## src/rtl/hazard_ctrl_unit.sv

```systemverilog
// Hazard/stall/forward controller for the 5-stage RV32I pipeline (branches resolve in ID).
// Optional feature macro: STORE_FWD_EN enables the load-to-store WB->MEM data forward.
module hazard_ctrl_unit #(
    parameter int REG_AW = 5,
    parameter int MD_LAT = 4,
    parameter int CNT_W  = 3
) (
    input  logic              clk,
    input  logic              rst,
    input  logic              id_valid,
    input  logic [1:0]        id_optype,
    input  logic              id_rs1use,
    input  logic              id_rs2use,
    input  logic [REG_AW-1:0] id_rs1,
    input  logic [REG_AW-1:0] id_rs2,
    input  logic [REG_AW-1:0] id_rd,
    input  logic              id_muldiv,
    input  logic              id_branch,
    input  logic              mem_ready,
    output logic              stall_pc,
    output logic              stall_ifid,
    output logic              flush_ifid,
    output logic              stall_idex,
    output logic              flush_idex,
    output logic              stall_exmem,
    output logic              flush_exmem,
    output logic              flush_memwb,
    output logic [1:0]        fwd_rs1_sel,
    output logic [1:0]        fwd_rs2_sel,
    output logic              fwd_store_wb
);

    localparam logic [1:0] OP_ALU   = 2'b01;
    localparam logic [1:0] OP_LOAD  = 2'b10;
    localparam logic [1:0] OP_STORE = 2'b11;
    localparam logic [CNT_W-1:0] MD_LOAD_VAL = CNT_W'(MD_LAT - 1);

    typedef struct packed {
        logic              valid;
        logic [1:0]        optype;
        logic [REG_AW-1:0] rd;
    } stage_t;

    stage_t           ex_q;
    stage_t           mem_q;
    logic [CNT_W-1:0] md_cnt;

    logic ex_m1, ex_m2, mem_m1, mem_m2;
    logic mem_wait, md_hold, load_use, store_exempt, ex_load_en;

    function automatic logic stage_match(stage_t s, logic [REG_AW-1:0] rs, logic use_b);
        return s.valid && (s.optype == OP_ALU || s.optype == OP_LOAD) &&
               (s.rd == rs) && (rs != '0) && use_b;
    endfunction

    // Nearest stage wins; an EX hit that cannot forward yields the regfile path while ID is held.
    function automatic logic [1:0] fwd_sel(logic ex_hit, logic mem_hit, logic ex_ok, logic mem_alu);
        if (ex_hit)
            return ex_ok ? 2'd1 : 2'd0;
        else if (mem_hit)
            return mem_alu ? 2'd2 : 2'd3;
        else
            return 2'd0;
    endfunction

    assign ex_m1  = stage_match(ex_q,  id_rs1, id_valid && id_rs1use);
    assign ex_m2  = stage_match(ex_q,  id_rs2, id_valid && id_rs2use);
    assign mem_m1 = stage_match(mem_q, id_rs1, id_valid && id_rs1use);
    assign mem_m2 = stage_match(mem_q, id_rs2, id_valid && id_rs2use);

    assign mem_wait = mem_q.valid && mem_q.optype[1] && !mem_ready;
    assign md_hold  = (md_cnt != '0);
    assign load_use = (ex_q.optype == OP_LOAD) && (ex_m1 || ex_m2) && !store_exempt;

    assign fwd_rs1_sel = fwd_sel(ex_m1, mem_m1, (ex_q.optype == OP_ALU) && !md_hold,
                                 mem_q.optype == OP_ALU);
    assign fwd_rs2_sel = fwd_sel(ex_m2, mem_m2, (ex_q.optype == OP_ALU) && !md_hold,
                                 mem_q.optype == OP_ALU);

    always_comb begin
        stall_pc    = 1'b0;
        stall_ifid  = 1'b0;
        flush_ifid  = 1'b0;
        stall_idex  = 1'b0;
        flush_idex  = 1'b0;
        stall_exmem = 1'b0;
        flush_exmem = 1'b0;
        flush_memwb = 1'b0;
        if (mem_wait) begin
            stall_pc    = 1'b1;
            stall_ifid  = 1'b1;
            stall_idex  = 1'b1;
            stall_exmem = 1'b1;
            flush_memwb = 1'b1;
        end else if (md_hold) begin
            stall_pc    = 1'b1;
            stall_ifid  = 1'b1;
            stall_idex  = 1'b1;
            flush_exmem = 1'b1;
        end else if (load_use) begin
            stall_pc    = 1'b1;
            stall_ifid  = 1'b1;
            flush_idex  = 1'b1;
        end else if (id_branch && id_valid) begin
            flush_ifid  = 1'b1;
        end
    end

    assign ex_load_en = !stall_idex && !flush_idex;

    always_ff @(posedge clk) begin
        if (rst) begin
            ex_q   <= '0;
            mem_q  <= '0;
            md_cnt <= '0;
        end else begin
            if (ex_load_en)
                ex_q <= '{valid: id_valid, optype: id_optype, rd: id_rd};
            else if (flush_idex)
                ex_q <= '0;

            if (flush_exmem)
                mem_q <= '0;
            else if (!stall_exmem)
                mem_q <= ex_q;

            // Counter frozen while memory waits; it can only reload once it has drained.
            if (!mem_wait) begin
                if (md_hold)
                    md_cnt <= md_cnt - CNT_W'(1);
                else if (ex_load_en && id_valid && id_muldiv)
                    md_cnt <= MD_LOAD_VAL;
            end
        end
    end

`ifdef STORE_FWD_EN
    stage_t            wb_q;
    logic [REG_AW-1:0] ex_rs2;
    logic [REG_AW-1:0] mem_rs2;

    assign store_exempt = (id_optype == OP_STORE) && ex_m2 && !ex_m1;
    assign fwd_store_wb = mem_q.valid && (mem_q.optype == OP_STORE) && wb_q.valid &&
                          (wb_q.optype == OP_LOAD) && (wb_q.rd == mem_rs2) && (mem_rs2 != '0);

    always_ff @(posedge clk) begin
        if (rst) begin
            wb_q    <= '0;
            ex_rs2  <= '0;
            mem_rs2 <= '0;
        end else begin
            if (ex_load_en)
                ex_rs2 <= id_rs2;
            if (!stall_exmem)
                mem_rs2 <= ex_rs2;
            wb_q <= flush_memwb ? '0 : mem_q;
        end
    end
`else
    assign store_exempt = 1'b0;
    assign fwd_store_wb = 1'b0;
`endif

    always @(posedge clk) begin
        if (!rst) begin
            assert (MD_LAT >= 1 && MD_LAT < (1 << CNT_W));
            assert (md_cnt <= MD_LOAD_VAL);
        end
    end

endmodule

```

## config.mk

```make
export PLATFORM = ihp-sg13g2
export DESIGN_NAME = hazard_ctrl_unit
export DESIGN_NICKNAME = d
export VERILOG_FILES = /design/src/rtl/hazard_ctrl_unit.sv
export SDC_FILE = /design/constraint.sdc
export NUM_CORES = 1
export LEC_CHECK = 0
export BUFFER_PORTS_ARGS = -buffer_cell sg13g2_buf_2
export CAP_MARGIN = 10
export CORE_MARGIN = 24
export CORE_UTILIZATION = 48
export CTS_CLUSTER_DIAMETER = 40
export DETAILED_ROUTE_END_ITERATION = 7
export PLACE_DENSITY = 0.88
export SYNTH_ARGS = -nofsm -noshare
export SYNTH_HDL_FRONTEND = slang
export SYNTH_SLANG_ARGS = --single-unit
```

## constraint.sdc

```tcl
create_clock -name clk -period 1.2 [get_ports clk]
set_input_delay 0.12 -clock clk [delete_from_list [all_inputs] [get_ports clk]]
set_output_delay 0.12 -clock clk [all_outputs]
set_load 0.02 [all_outputs]
```

## ihp-sg13g2_excerpts/config.mk

```make
# From ihp-sg13g2/config.mk (excerpt)
# The design's config.mk overrides what is set with ?=.
export DONT_USE_CELLS += \
sg13g2_lgcp_1 \
sg13g2_sighold \
sg13g2_slgcp_1 \
sg13g2_dfrbp_2
export IO_PLACER_V ?= Metal2
export IO_PLACER_H ?= Metal3
export MIN_ROUTING_LAYER    ?= Metal2
export MAX_ROUTING_LAYER    ?= Metal5
```

## ihp-sg13g2_excerpts/tech.lef

```lef
# From ihp-sg13g2/lef/sg13g2_tech.lef (excerpt)
LAYER Metal1
  TYPE ROUTING ;
  DIRECTION HORIZONTAL ;
  PITCH 0.42 ;
  WIDTH 0.16 ;
END Metal1
LAYER Metal2
  TYPE ROUTING ;
  DIRECTION VERTICAL ;
  PITCH 0.48 ;
  WIDTH 0.20 ;
END Metal2
LAYER Metal3
  TYPE ROUTING ;
  DIRECTION HORIZONTAL ;
  PITCH 0.42 ;
  WIDTH 0.20 ;
END Metal3
LAYER Metal4
  TYPE ROUTING ;
  DIRECTION VERTICAL ;
  PITCH 0.48 ;
  WIDTH 0.20 ;
END Metal4
LAYER Metal5
  TYPE ROUTING ;
  DIRECTION HORIZONTAL ;
  PITCH 0.42 ;
  WIDTH 0.20 ;
END Metal5
# From ihp-sg13g2/lef/sg13g2_stdcell.lef (excerpt)
SITE CoreSite
  CLASS CORE ;
  SIZE 0.48 BY 3.78 ;
END CoreSite
```

## ihp-sg13g2_excerpts/setRC.tcl

```tcl
# From ihp-sg13g2/setRC.tcl (excerpt)
# Resistance in kohm and capacitance in pF, per um of wire. Final timing uses extracted values instead.
set_layer_rc -layer Metal2 -resistance 2.53519E-03 -capacitance 1.69121E-04
set_layer_rc -layer Metal3 -resistance 1.54329E-03 -capacitance 1.82832E-04
set_layer_rc -layer Metal4 -resistance 6.31424E-04 -capacitance 1.66454E-04
set_layer_rc -layer Metal5 -resistance 6.84051E-04 -capacitance 8.57431E-05
set_wire_rc -signal -resistance 2.07259E-03 -capacitance 1.73072E-04
set_wire_rc -clock -resistance 2.48603E-03 -capacitance 1.44812E-04
```

## ihp-sg13g2_excerpts/cells.lib

```liberty
/* Parts of the Liberty data used for synthesis and timing (excerpt, values as in the source).
   Cells: for some kinds of gate, the type with the most total area after synthesis of the first
   run. Some cells of the worst setup path after synthesis of the first run are included. Some of
   that path's arcs have their delay table, with only the index points near the path's slews and
   loads. Everything else is left out. */
/* ihp-sg13g2/lib/sg13g2_stdcell_typ_1p20V_25C.lib */
library (sg13g2_stdcell_typ_1p20V_25C) {
  delay_model : table_lookup;
  capacitive_load_unit (1,pf);
  leakage_power_unit : "1pW";
  time_unit : "1ns";
  voltage_unit : "1V";
  input_threshold_pct_fall : 50;
  input_threshold_pct_rise : 50;
  nom_temperature : 25;
  nom_voltage : 1.2;
  output_threshold_pct_fall : 50;
  output_threshold_pct_rise : 50;
  slew_lower_threshold_pct_fall : 20;
  slew_lower_threshold_pct_rise : 20;
  slew_upper_threshold_pct_fall : 80;
  slew_upper_threshold_pct_rise : 80;
  operating_conditions (sg13g2_stdcell_typ_1p20V_25C) {
    process : 1;
    temperature : 25;
    voltage : 1.2;
  }
  lu_table_template (TIMING_DELAY_7x7ds1) {
    variable_1 : input_net_transition;
    variable_2 : total_output_net_capacitance;
  }
  cell (sg13g2_buf_1) {
    area : 7.2576;
    pin (X) {
      direction : "output";
      function : "A";
      timing () {
        related_pin : "A";
        timing_sense : positive_unate;
        timing_type : combinational;
        cell_rise (TIMING_DELAY_7x7ds1) {
          index_1 ("0.0186, 0.0966, 0.174, 0.3294");
          index_2 ("0.001, 0.0234");
          values ( \
            "0.0497009, 0.115315", \
            "0.0829743, 0.149228", \
            "0.103788, 0.170779", \
            "0.132908, 0.202704" \
          );
        }
      }
    }
    pin (A) {
      direction : "input";
      capacitance : 0.00226339;
      rise_capacitance : 0.00229273;
      fall_capacitance : 0.00223405;
    }
  }
  cell (sg13g2_dfrbpq_1) {
    area : 48.9888;
    cell_leakage_power : 510.516;
    pin (Q) {
      direction : "output";
      function : "IQ";
      timing () {
        related_pin : "CLK";
        timing_sense : non_unate;
        timing_type : rising_edge;
        cell_fall (TIMING_DELAY_7x7ds1) {
          index_1 ("0.0186, 0.0966");
          index_2 ("0.001, 0.0234");
          values ( \
            "0.154285, 0.209118", \
            "0.191894, 0.246853" \
          );
        }
      }
    }
    pin (CLK) {
      direction : "input";
      capacitance : 0.00276968;
      rise_capacitance : 0.00296935;
      fall_capacitance : 0.00253673;
    }
    pin (D) {
      direction : "input";
      capacitance : 0.00141962;
      rise_capacitance : 0.00140953;
      fall_capacitance : 0.00142972;
    }
    pin (RESET_B) {
      direction : "input";
      capacitance : 0.00508666;
      rise_capacitance : 0.00509659;
      fall_capacitance : 0.00507838;
    }
    ff (IQ,IQN) {
      clear : "RESET_B'";
      clocked_on : "CLK";
      next_state : "D";
    }
  }
  cell (sg13g2_inv_1) {
    area : 5.4432;
    pin (Y) {
      direction : "output";
      function : "!(A)";
      timing () {
        related_pin : "A";
        timing_sense : negative_unate;
        timing_type : combinational;
        cell_rise (TIMING_DELAY_7x7ds1) {
          index_1 ("0.0186, 0.0966");
          index_2 ("0.001, 0.0234");
          values ( \
            "0.0205647, 0.0848969", \
            "0.0398334, 0.127379" \
          );
        }
      }
    }
    pin (A) {
      direction : "input";
      capacitance : 0.00286745;
      rise_capacitance : 0.0029192;
      fall_capacitance : 0.00281571;
    }
  }
  cell (sg13g2_nand2_1) {
    area : 7.2576;
    cell_leakage_power : 81.2456;
    pin (Y) {
      direction : "output";
      function : "!(A*B)";
    }
    pin (A) {
      direction : "input";
      capacitance : 0.00288593;
      rise_capacitance : 0.00292764;
      fall_capacitance : 0.00284422;
    }
    pin (B) {
      direction : "input";
      capacitance : 0.00297812;
      rise_capacitance : 0.00309603;
      fall_capacitance : 0.0028602;
    }
  }
  cell (sg13g2_nor4_1) {
    area : 10.8864;
    pin (Y) {
      direction : "output";
      function : "!(A+B+C+D)";
      timing () {
        related_pin : "D";
        timing_sense : negative_unate;
        timing_type : combinational;
        cell_rise (TIMING_DELAY_7x7ds1) {
          index_1 ("0.0186, 0.0966");
          index_2 ("0.001, 0.0234, 0.039");
          values ( \
            "0.0712824, 0.340684, 0.524092", \
            "0.0957404, 0.36616, 0.550425" \
          );
        }
      }
    }
    pin (A) {
      direction : "input";
      capacitance : 0.00298675;
      rise_capacitance : 0.0029524;
      fall_capacitance : 0.00302109;
    }
    pin (B) {
      direction : "input";
      capacitance : 0.003003;
      rise_capacitance : 0.00299387;
      fall_capacitance : 0.00301212;
    }
    pin (C) {
      direction : "input";
      capacitance : 0.00297233;
      rise_capacitance : 0.00298617;
      fall_capacitance : 0.00295848;
    }
    pin (D) {
      direction : "input";
      capacitance : 0.00283259;
      rise_capacitance : 0.00292446;
      fall_capacitance : 0.00274073;
    }
  }
  cell (sg13g2_xnor2_1) {
    area : 14.5152;
    cell_leakage_power : 194.767;
    pin (Y) {
      direction : "output";
      function : "!(A^B)";
    }
    pin (A) {
      direction : "input";
      capacitance : 0.00562179;
      rise_capacitance : 0.00565498;
      fall_capacitance : 0.0055886;
    }
    pin (B) {
      direction : "input";
      capacitance : 0.00508831;
      rise_capacitance : 0.00510961;
      fall_capacitance : 0.00506701;
    }
  }
}
```

Yosys cells after proc, flatten, opt, wreduce, memory -nomap -nowiden:

Cells that the tools add are included.

* bits in registers: 19
* latch bits: 0
* bits in writable memories: 0
* bits in read-only memories: 0
* bits of input ports: 25
* output and inout bits: 13
* memories kept: 0

* add/sub/neg operators: 1
* $mul: 0
* divide/modulo/power cells: 0
* $lt $le $gt $ge: 0
* eq/ne operators: 8
* shift operators: 0
* mux-type cells: 23
* bitwise logic cells: 1
* reduce and logical (&&, ||, !) cells: 38

Operator list (number)
* logical AND 1 bit: 24
* == test 5 bit: 4
* two-way mux 8 bit: 2
* two-way mux 1 bit: 15
* nonzero test 5 bit: 2
* two-way mux 2 bit: 4
* two-way mux 3 bit: 2
* == test 2 x 1 -> 1 bit (second input constant): 2
* == test 2 bit (second input constant): 2
* logical NOT 1 bit: 4
* nonzero test 2 bit: 2
* logical OR 1 bit: 3
* nonzero test 3 bit: 1
* subtractor 3 x 1 -> 3 bit (second input constant): 1
* AND reduction 2 bit: 1
* OR reduction 2 bit: 1
* inverter 1 bit: 1

Longest topological paths before layout:

Gate-level depths: netlist of the first run.

* word-level depth: 17
* gate-level depth with buffers: 8
* mapped depth without buffers: 7

Worst setup path before layout of the first run:

Ideal clock, no wire load.

* path type: register to output
* start point: register ex_q[5] in the netlist's numbering
* end point: output stall_pc
* data arrival time: 1065 ps
* data required time: 1080 ps
* path slack: 15 ps
* cell stages (with the launch flop): 7
* path buffers: 1
* cell sequence: dfrbpq_1 xnor2_1 or4_1 nor4_1 nor3_2 inv_1 buf_1

* longest elaborated chain between the ends: 11

Ends and longest elaborated chain
* start, declared: RTL line 44 `stage_t ex_q;`
* start signal, assigned: RTL line 118 `ex_q <= '{valid: id_valid, optype: id_optype, rd: id_rd};`
* == test 2 x 1 -> 1 bit or == test 2 bit (tied branches): RTL line 52, 73
* logical OR 1 bit: RTL line 52 `return s.valid && (s.optype == OP_ALU || s.optype == OP_LOAD) &&`
* logical AND 1 bit (2 in series): RTL line 52
* logical AND 1 bit (2 in series): RTL line 53 `(s.rd == rs) && (rs != '0) && use_b;`
* logical OR 1 bit: RTL line 73 `assign load_use = (ex_q.optype == OP_LOAD) && (ex_m1 || ex_m2) && !store_exempt;`
* logical AND 1 bit *: RTL line 73
* two-way mux 1 bit * (3 in series)
* end, declared: RTL line 20 `output logic stall_pc,`

Mark *: on every way between the ends. The rest lies on a longest branch, timed or not.

Worst setup path in the final report of the first run:

* start point: register ex_q[5] in the netlist's numbering
* end point: output flush_idex

* longest elaborated chain between the ends: 11

Ends and longest elaborated chain
* == test 2 x 1 -> 1 bit or == test 2 bit (tied branches): RTL line 52, 73
* logical OR 1 bit: RTL line 52
* logical AND 1 bit (2 in series): RTL line 52
* logical AND 1 bit (2 in series): RTL line 53
* logical OR 1 bit: RTL line 73
* logical AND 1 bit *: RTL line 73
* two-way mux 1 bit *: RTL line 100 `end else if (load_use) begin`
* two-way mux 1 bit *: RTL line 95 `end else if (md_hold) begin`
* two-way mux 1 bit *: RTL line 89 `if (mem_wait) begin`
* end, declared: RTL line 24 `output logic flush_idex,`

Marked as above.

Cells and area after synthesis of the first run, for the excerpt's cell types:

Cells by type
* dfrbpq_1: number 19, area 930.8 sq um
* xnor2_1: number 11, area 159.7 sq um
* nand2_1: number 19, area 137.9 sq um
* inv_1: number 11, area 59.9 sq um
* buf_1: number 6, area 43.5 sq um
* nor4_1: number 3, area 32.7 sq um
* other types (18): number 80, area 821.7 sq um
* all cells: number 149, area 2186.1 sq um

Cell delays on the worst setup path before layout of the first run:

Ideal clock, no wire load.

* path type: register to output
* clock arrival at the launching flip-flop: 0.0000 ns

Arcs
* dfrbpq_1: pins CLK to Q, transitions rise to fall, input transition 0.0000 ns, output load 0.0191 pF, cell delay 0.1895 ns
* xnor2_1: pins A to Y, transitions fall to fall, input transition 0.0663 ns, output load 0.0049 pF, cell delay 0.1097 ns
* or4_1: pins B to X, transitions fall to fall, input transition 0.0544 ns, output load 0.0056 pF, cell delay 0.2112 ns
* nor4_1: pins D to Y, transitions fall to rise, input transition 0.0503 ns, output load 0.0083 pF, cell delay 0.1687 ns
* nor3_2: pins B to Y, transitions rise to fall, input transition 0.2014 ns, output load 0.0261 pF, cell delay 0.1262 ns
* inv_1: pins A to Y, transitions fall to rise, input transition 0.0868 ns, output load 0.0223 pF, cell delay 0.1179 ns
* buf_1: pins A to X, transitions rise to rise, input transition 0.1050 ns, output load 0.0200 pF, cell delay 0.1415 ns

* data arrival time: 1.0648 ns
* data required time: 1.0800 ns
* path slack: 0.0152 ns

==> reports/qor.txt, run 1 <==
outcome: finished with violations
violated checks: setup timing
Port Buffer Count: 36
Die Y-Extent: 115 um
max-fanout violation count: 0
area occupied by multi-input gates: 1200 um2
Tmin final: 1.44 ns
Worst-Skew Late Latency: 0.20 ns
iteration count of the initial detailed-routing pass: 4
DP HPWL: 4370 um
GRT overflow: 0
Core Util, Final: 0.723
ys flop type: dfrbpq_1
Crit path arrival time: 1.32 ns
vias in the first global route: 1331
# hold bufs at CTS: 0
post-DR wirelength/cell: 25.7 um
# fillers: 209
Power Dens Cells: 764 nW/um2
syn avg cell area: 14.7 um2
largest area contributor in the netlist: dfrbpq_1
Placed Cells: 221
core area: 4320 um2
top cells by count, synth: dfrbpq_1 (19), nand2_1 (19), inv_1 (11), nor2_1 (11), xnor2_1 (11)
Max Transition Viols Final: 0
post-synth top area share: 0.426
area grow syn2layout: 42.7%
sequential fraction of the synthesis area: 0.426
DRC viols: 0
Worst setup EP type: output port
final hold vios: 0
Sequential Area: 943 um2
max cap viols: 0
Sink Count: 19
Routed WL: 6070 um
Post-Syn Area: 2190 um2
H-tree Lvls: 2
yosys warns: 1
Cell Area, Placed: 2790 um2
DIE WIDTH: 115 um
final net count: 262
CTS Buffer Depth: 2
clock tree root buffer cell: buf_2
initial antenna violation count: 0
# IOs: 38
fin worst setup slack: -0.237 ns
critical path startpoint category: flop
Total Power: 2.39 mW
post-route design area: 3120 um2
gp weighted congestion: 0.500
static leakage: 93.8 nW
crit path kind: flop to output port
Detail Route Antenna Nets: 0
crit path max fanout: 3
Tapcells: 0
FP Rows: 17
skew final: 0.00821 ns
Initial Util: 0.506
pin count of the biggest net entering global routing: 9
first-pass GRT wire length: 9060 um
Crit path required time: 1.08 ns
RSZ-0062 raised after global routing: yes
Syn Inst Count: 149
via count: 1363
CTS tree: built
die area: 13300 um2
Hold Path Class: input pin to flop
Yosys cell types: 24
total CTS buffers: 5
worst-case vdd ir drop: 6.59 mV
share of layout cells above drive strength 1: 0.284
clk slew on worst S/H paths: 0.06 ns
Iteration-0 DRC Markers: 142
Max Fclk: 0.696 GHz
final count of negative-setup-slack endpoints: 17
Synth Register Bits: 19
period utilisation layout: 1.20
Slew @ Worst Pin: 0.171 ns
diode count: 0
relative slew slack: 0.932
via density per instance: 5.78
synth top area cells: dfrbpq_1 (43%), xnor2_1 (7.3%), xor2_1 (6.6%), nand2_1 (6.3%), a21oi_1 (4.1%)
Finished Layout Cells: 236
GRT Total Usage: 0.0614
## registers in the layout (all words and copies together) (netlist names)
| signal | cells |
|---|---|
| mem_q | 8 |
| md_cnt | 3 |
| ex_q | 8 |
## metrics by stage
step / hold slack (ns) / setup slack, ns / setup TNS [ns]
after floorplan: 0.234 / 0.0152 / 0
after global placement: 0.266 / -0.0185 / -0.0364
after detailed placement: 0.270 / -0.0637 / -0.272
after CTS: 0.0846 / -0.168 / -1.27
after global routing: 0.0886 / -0.306 / -3.40
final: 0.103 / -0.237 / -2.11
## area by class of cell
| type | instances | share of cell area |
|---|---|---|
| inverters | 11 | 0.0238 |
| clock inverters | 1 | 0.00174 |
| tie cells | 20 | 0.0465 |
| clock buffers | 5 | 0.0145 |
| flip-flops and latches | 19 | 0.302 |
| repair buffers | 69 | 0.225 |
| multi-input cells | 111 | 0.386 |
## cell families after synthesis
logic type	Yosys count	synth area share
AO/OA/AOI/OAI	22	0.0995
buffers and inverters	17	0.0473
XOR/XNOR	21	0.139
other	2	0.00664
flip-flops	19	0.426
multiplexers	1	0.00830
AND/OR/NAND/NOR	67	0.273
## layout by cell type (no fill, tap or decap), drive strengths merged
cell type	n
buf	74
nand2	19
tiehi	19
dfrbpq	19
inv	12
xnor2	11
nor2	11
nor3	11
xor2	10
a21oi	10
a22oi	7
nand2b	6
or4	5
o21ai	4
nand3	4
nor2b	3
nor4	3
and2	2
nand4	2
or2	1
mux2	1
a221oi	1
tielo	1
## what timing repair did
action	in CTS	in global routing
setup endpoints to repair	17	22
gates resized for setup	26	11
pin swaps	20	15
setup buffers	9	3
## worst max-delay path, stage by stage, from the launching register on
cell and delay [ns]:
dfrbpq_2 0.20, xnor2_1 0.12, or4_1 0.25, buf_1 0.10, nor3_2 0.15, o21ai_1 0.10, nor2_1 0.08, buf_2 0.13
## layer usage
layer   part of all wire  vias up  GRT usage  routed length (um)
Metal1                 -      672          -                   -
Metal2              0.52      628      0.168                3170
Metal3              0.42       63     0.0875                2550
Metal4             0.059        0          0                 357
Metal5                 0        -          0                   0
## path summary, 6_finish.rpt
| path | endpoint | slack [ns] | startpoint | cells after the start |
|---|---|---|---|---|
| max | flush_idex | -0.24 | ex_q[5] | 7 |
| min | md_cnt[2] | 0.10 | rst | 2 |
| max reg2reg | ex_q[0] | -0.09 | ex_q[5] | 9 |
| min reg2reg | md_cnt[2] | 0.31 | md_cnt[2] | 2 |
## report_power, final
group,total [mW],internal (mW),switching (mW)
clock,0.230,0.0855,0.144
combinational,1.02,0.527,0.490
sequential,1.14,1.05,0.0888
total,2.39,1.66,0.722
No activity file was read; power rests on OpenSTA's default activity.
==> run 2, diff against run 1 <==
--- a/config.mk
+++ b/config.mk
@@ -11,7 +11,9 @@
 export CORE_UTILIZATION = 48
 export CTS_CLUSTER_DIAMETER = 40
 export DETAILED_ROUTE_END_ITERATION = 7
+export GPL_ROUTABILITY_DRIVEN = 0
 export PLACE_DENSITY = 0.88
+export RECOVER_POWER = 50
 export SYNTH_ARGS = -nofsm -noshare
 export SYNTH_HDL_FRONTEND = slang
 export SYNTH_SLANG_ARGS = --single-unit
==> reports/qor.txt, run 2 (synthesized netlist as in run 1, its figures left out) <==
via density per instance: 5.72 (-0.95%)
crit path max fanout: 3 (unchanged)
Crit path required time: 1.08 ns (about the same)
Crit path arrival time: 1.31 ns (about the same)
Slew @ Worst Pin: 0.240 ns (+0.0690 ns)
clock tree root buffer cell: buf_2
# IOs: 38 (unchanged)
setup slack at placement: -0.0637 ns (unchanged)
FP Rows: 17 (unchanged)
Max Transition Viols Final: 0 (unchanged)
Routed WL: 6060 um (-0.21%)
final net count: 262 (unchanged)
most frequent cells in the layout: buf_2 (41), buf_1 (26), nand2_1 (19), tiehi (19), dfrbpq_1 (12)
violated checks: setup timing
iteration count of the initial detailed-routing pass: 4 (unchanged)
Metal4 wire len: 395 um (+11%)
Initial Util: 0.506 (unchanged)
Die Y-Extent: 115 um (unchanged)
most common cell after layout, fill and taps aside: buf_2
outcome: finished with violations
relative slew slack: 0.904 (-0.0275)
H-tree Lvls: 2 (unchanged)
Tapcells: 0 (unchanged)
worst-case vdd ir drop: 6.59 mV (about the same)
first-pass GRT wire length: 9060 um (unchanged)
Logic pwr share: 0.425 (about the same)
diode count: 0 (unchanged)
max-fanout violation count: 0 (unchanged)
# hold bufs at CTS: 0 (unchanged)
WL Metal3: 2530 um (-0.82%)
Metal2 Routed Length: 3140 um (-0.98%)
pin count of the biggest net entering global routing: 9 (unchanged)
Finished Layout Cells: 236 (unchanged)
Hold Path Class: input pin to flop
Clock power frac: 0.097 (about the same)
Net Sw Frac: 0.302 (-0.000817)
CTS Buffer Depth: 2 (unchanged)
Tmin final: 1.43 ns (-0.00873 ns)
skew final: 0.00946 ns (+0.00126 ns)
initial antenna violation count: 0 (unchanged)
core area: 4320 um2 (unchanged)
Flop pwr share: 0.478 (about the same)
post-DR wirelength/cell: 25.7 um (-0.21%)
period utilisation layout: 1.19 (-0.00728)
static leakage: 94.0 nW (+0.13%)
final hold vios: 0 (unchanged)
GRT overflow: 0 (unchanged)
Placed Cells: 221 (unchanged)
final count of negative-setup-slack endpoints: 18 (+1)
fin worst setup slack: -0.228 ns (+0.00873 ns)
die area: 13300 um2 (unchanged)
crit path kind: flop to output port
GRT Total Usage: 0.0614 (unchanged)
post-route setup TNS: -2.01 ns (+0.0984 ns)
area grow syn2layout: 42.1%
Largest regs: ex_q: 8 flops, mem_q: 8 flops, md_cnt: 3 flops
internal power: 1.66 mW (-0.28%)
Power Dens Cells: 765 nW/um2 (about the same)
total CTS buffers: 5 (unchanged)
DIE WIDTH: 115 um (unchanged)
critical path startpoint category: flop
CTS tree: built
RSZ-0062 raised after global routing: yes
clk slew on worst S/H paths: 0.06 ns (about the same)
max cap viols: 0 (unchanged)
Port Buffer Count: 36 (unchanged)
via count: 1350 (-0.95%)
vias in the first global route: 1331 (unchanged)
Worst-Skew Late Latency: 0.20 ns (about the same)
Worst setup EP type: output port
Max Fclk: 0.700 GHz (+0.61%)
Detail Route Antenna Nets: 0 (unchanged)
share of layout cells above drive strength 1: 0.271 (-0.0127)
NetSw: 718 uW (-0.67%)
Iteration-0 DRC Markers: 149 (+4.9%)
Sink Count: 19 (unchanged)
DP HPWL: 4370 um (unchanged)
DRC viols: 0 (unchanged)
run 2: path summary, 6_finish.rpt:
path                            startpoint         end  slack, ns  depth (start not counted)
worst min-delay path                   rst   md_cnt[2]       0.11                          2
worst min register to register   md_cnt[2]   md_cnt[2]       0.30                          2
worst max-delay path               ex_q[5]  flush_idex      -0.23                          7
worst max register to register     ex_q[5]     ex_q[0]      -0.08                          9
run 2: power by group through the flow:
stage	sequential, mW	combinational, mW	clock [mW]
after global routing	1.15	1.09	0.263
final	1.14	1.01	0.231
after detailed placement	1.13	0.713	0
after CTS	1.13	0.952	0.230
after global placement	1.13	0.686	0
after floorplan	1.12	0.434	0
run 2: per-stage QoR:
step           area (um2)   util  hold WS, ns  power, mW
2_1_floorplan        2320      -        0.234       1.56
3_3_place_gp         2790  0.645        0.266       1.81
3_5_place_dp         2790  0.645        0.270       1.85
4_1_cts              3080  0.713       0.0846       2.31
5_1_grt              3110  0.719       0.0886       2.50
6_report             3110  0.719        0.105       2.38
run 2: layout make-up:
| cell class | count | area [um2] |
|---|---|---|
| tie cells | 20 | 145 |
| fillers | 213 | 1210 |
| repair buffers | 69 | 702 |
| inverters | 11 | 72.6 |
| multi-input cells | 111 | 1190 |
| clock inverters | 1 | 5.44 |
| flip-flops and latches | 19 | 943 |
| clock buffers | 5 | 45.4 |
run 2: layer usage:
metal   GRT usage  up-vias  part of all wire
Metal2      0.168      613              0.52
Metal3     0.0875       68              0.42
Metal1          -      669                 -
Metal5          0        -                 0
Metal4          0        0             0.065
run 2: what timing repair did:
item                                    4_1_cts  5_1_grt
endpoints found under the setup margin       17       22
setup buffers                                 9        3
pin swaps                                    20       15
hold endpoints to repair                      0        0
gates resized for setup                      26       11
run 2: worst max-delay path: stages (launching register included):
cell	delay, ns
dfrbpq_2	0.20
xnor2_1	0.12
or4_1	0.24
buf_1	0.10
nor3_2	0.15
o21ai_1	0.10
nor2_1	0.08
buf_2	0.13
==> run 3, diff against run 2 <==
--- a/config.mk
+++ b/config.mk
@@ -14,6 +14,7 @@
 export GPL_ROUTABILITY_DRIVEN = 0
 export PLACE_DENSITY = 0.88
 export RECOVER_POWER = 50
+export REMOVE_ABC_BUFFERS = 1
 export SYNTH_ARGS = -nofsm -noshare
 export SYNTH_HDL_FRONTEND = slang
 export SYNTH_SLANG_ARGS = --single-unit
==> constraint.sdc (replaced) <==
create_clock -name clk -period 1.3 [get_ports clk]
set_input_delay 0.13 -clock clk [delete_from_list [all_inputs] [get_ports clk]]
set_output_delay 0.13 -clock clk [all_outputs]
set_load 0.02 [all_outputs]
==> reports/qor.txt, run 3 (synthesized netlist as in run 1, its figures left out) <==
DIE WIDTH: 115 um (unchanged)
via count: 1238 (-8.3%)
Cell Area, Placed: 2690 um2 (-3.3%)
Sink Count: 19 (unchanged)
Max Fclk: 0.708 GHz
Worst R2R Path Depth: 8 (-1)
diode count: 0 (unchanged)
Initial Util: 0.506 (unchanged)
core area: 4320 um2 (unchanged)
violated checks: setup timing
setup slack at placement: 0.0426 ns (+0.106 ns)
CP startpoint: ex_q[3]
Routed WL: 5260 um (-13%)
# fillers: 204 (-4.2%)
final count of negative-setup-slack endpoints: 7 (-11)
area occupied by multi-input gates: 1200 um2 (+0.46%)
Critical-path top delay cell: or4_1
CP delay by family, top: simple AND/OR/NAND/NOR gates
# IOs: 38 (unchanged)
most common cell after layout, fill and taps aside: buf_2
pin count of the biggest net entering global routing: 9 (unchanged)
most frequent cells in the layout: buf_2 (38), nand2_1 (19), tiehi (19)
fin worst setup slack: -0.113 ns (+0.115 ns)
Port Buffer Count: 36 (unchanged)
relative slew slack: 0.903 (-0.00119)
area grow syn2layout: 34.4%
critical path startpoint category: flop
crit path max fanout: 4 (+1)
Hold Path Class: input pin to flop
Detail Route Antenna Nets: 0 (unchanged)
clk slew on worst S/H paths: 0.06 ns (about the same)
max-fanout violation count: 0 (unchanged)
# hold bufs at CTS: 0 (unchanged)
final hold vios: 0 (unchanged)
Die Y-Extent: 115 um (unchanged)
Iteration-0 DRC Markers: 122 (-18%)
Crit path required time: 1.17 ns (+0.09 ns)
DRC viols: 0 (unchanged)
vias in the first global route: 1246 (-6.4%)
initial antenna violation count: 0 (unchanged)
worst path buffer plus inverter count: 2 (unchanged)
Sequential Area: 942 um2 (-0.19%)
iteration count of the initial detailed-routing pass: 4 (unchanged)
Critical Path Stages: 8 (+1)
DP HPWL: 4110 um (-5.8%)
outcome: finished with violations
GRT overflow: 0 (unchanged)
crit path kind: flop to output port
share of layout cells above drive strength 1: 0.269 (-0.00213)
Total Power: 1.97 mW (-17%)
CP Cell Sequence: xor2_1 > or4_1 > buf_1 > nor3_2 > nor3_2 > nand2_1 > nand2_1 > buf_2
final net count: 249 (-5.0%)
CP max stage delay: 0.25 ns (about the same)
Tapcells: 0 (unchanged)
post-DR wirelength/cell: 23.6 um (-8.2%)
clock tree root buffer cell: buf_2
reg2reg start: ex_q[3]
Largest regs: ex_q: 8 flops, mem_q: 8 flops, md_cnt: 3 flops
Core Util, Final: 0.680 (-0.0391)
H-tree Lvls: 2 (unchanged)
Worst-Skew Late Latency: 0.19 ns (about the same)
post-route setup TNS: -0.373 ns (+1.64 ns)
via density per instance: 5.55 (-3.0%)
RSZ-0062 raised after global routing: yes
FP Rows: 17 (unchanged)
worst-case vdd ir drop: 7.58 mV (+15%)
die area: 13300 um2 (unchanged)
Crit path arrival time: 1.28 ns (-0.03 ns)
period utilisation layout: 1.09
Max Transition Viols Final: 0 (unchanged)
GRT Total Usage: 0.0529 (-0.00849)
Power Dens Cells: 670 nW/um2 (-12%)
Slew @ Worst Pin: 0.243 ns (+0.00297 ns)
skew final: 0.00597 ns (-0.00349 ns)
max cap viols: 0 (unchanged)
CTS Buffer Depth: 2 (unchanged)
Hold Startpoint: id_rd[2]
Worst setup EP type: output port
static leakage: 105 nW (+11%)
CTS tree: built
hold path depth: 3 (+1)
post-route design area: 2940 um2 (-5.4%)
total CTS buffers: 5 (unchanged)
first-pass GRT wire length: 7920 um (-13%)
Tmin final: 1.41 ns
[run 3: cell types whose count changed in the layout (fill, tap and decap cells not counted), sizes merged]
cell	delta
buf	-13
[run 3: through the flow]
step                      hold WS [ns]  cells
after floorplan                  0.183    161
after CTS                        0.104    216
after global placement           0.269    210
final                            0.112    223
after detailed placement         0.279    210
after global routing            0.0974    223
[run 3: what timing repair did]
item / in CTS / in global routing
gates resized for setup: 7 / 17
hold endpoints to repair: 0 / 0
setup buffers: 0 / 8
setup endpoints to repair: 6 / 14
pin swaps: 1 / 7
[run 3: worst paths after layout]
check              endpoint  slack (ns)
max reg2reg       md_cnt[0]       -0.01
max          fwd_rs1_sel[0]       -0.11
min                 ex_q[2]        0.11
min reg2reg       md_cnt[2]        0.29
[run 3: power breakdown]
group | internal (mW) | switching (mW)
Combinational | 0.338 | 0.370
Sequential | 0.970 | 0.0867
Clock | 0.0787 | 0.124
[run 3: cell type report]
type	count	area share
sequential	19	0.321
timing repair buffer	56	0.183
clock inverter	1	0.00185
inverter	11	0.0216
multi-input combinational	111	0.408
clock buffer	5	0.0154
tie	20	0.0494
[run 3: metal layers]
| layer | GRT usage | up-vias | wire length [um] |
|---|---|---|---|
| Metal2 | 0.138 | 559 | 2920 |
| Metal4 | 0.000683 | 2 | 210 |
| Metal1 | - | 643 | - |
| Metal5 | 0 | - | 13 |
| Metal3 | 0.0802 | 34 | 2110 |
[run 3: worst reg2reg max path, delay by kind of cell, from the launching register on]
kind / cells / stage delay, ns
simple gates: 3 / 0.54
flops: 1 / 0.21
xor+xnor: 1 / 0.10
buf+inv: 3 / 0.21
compound gates: 1 / 0.15
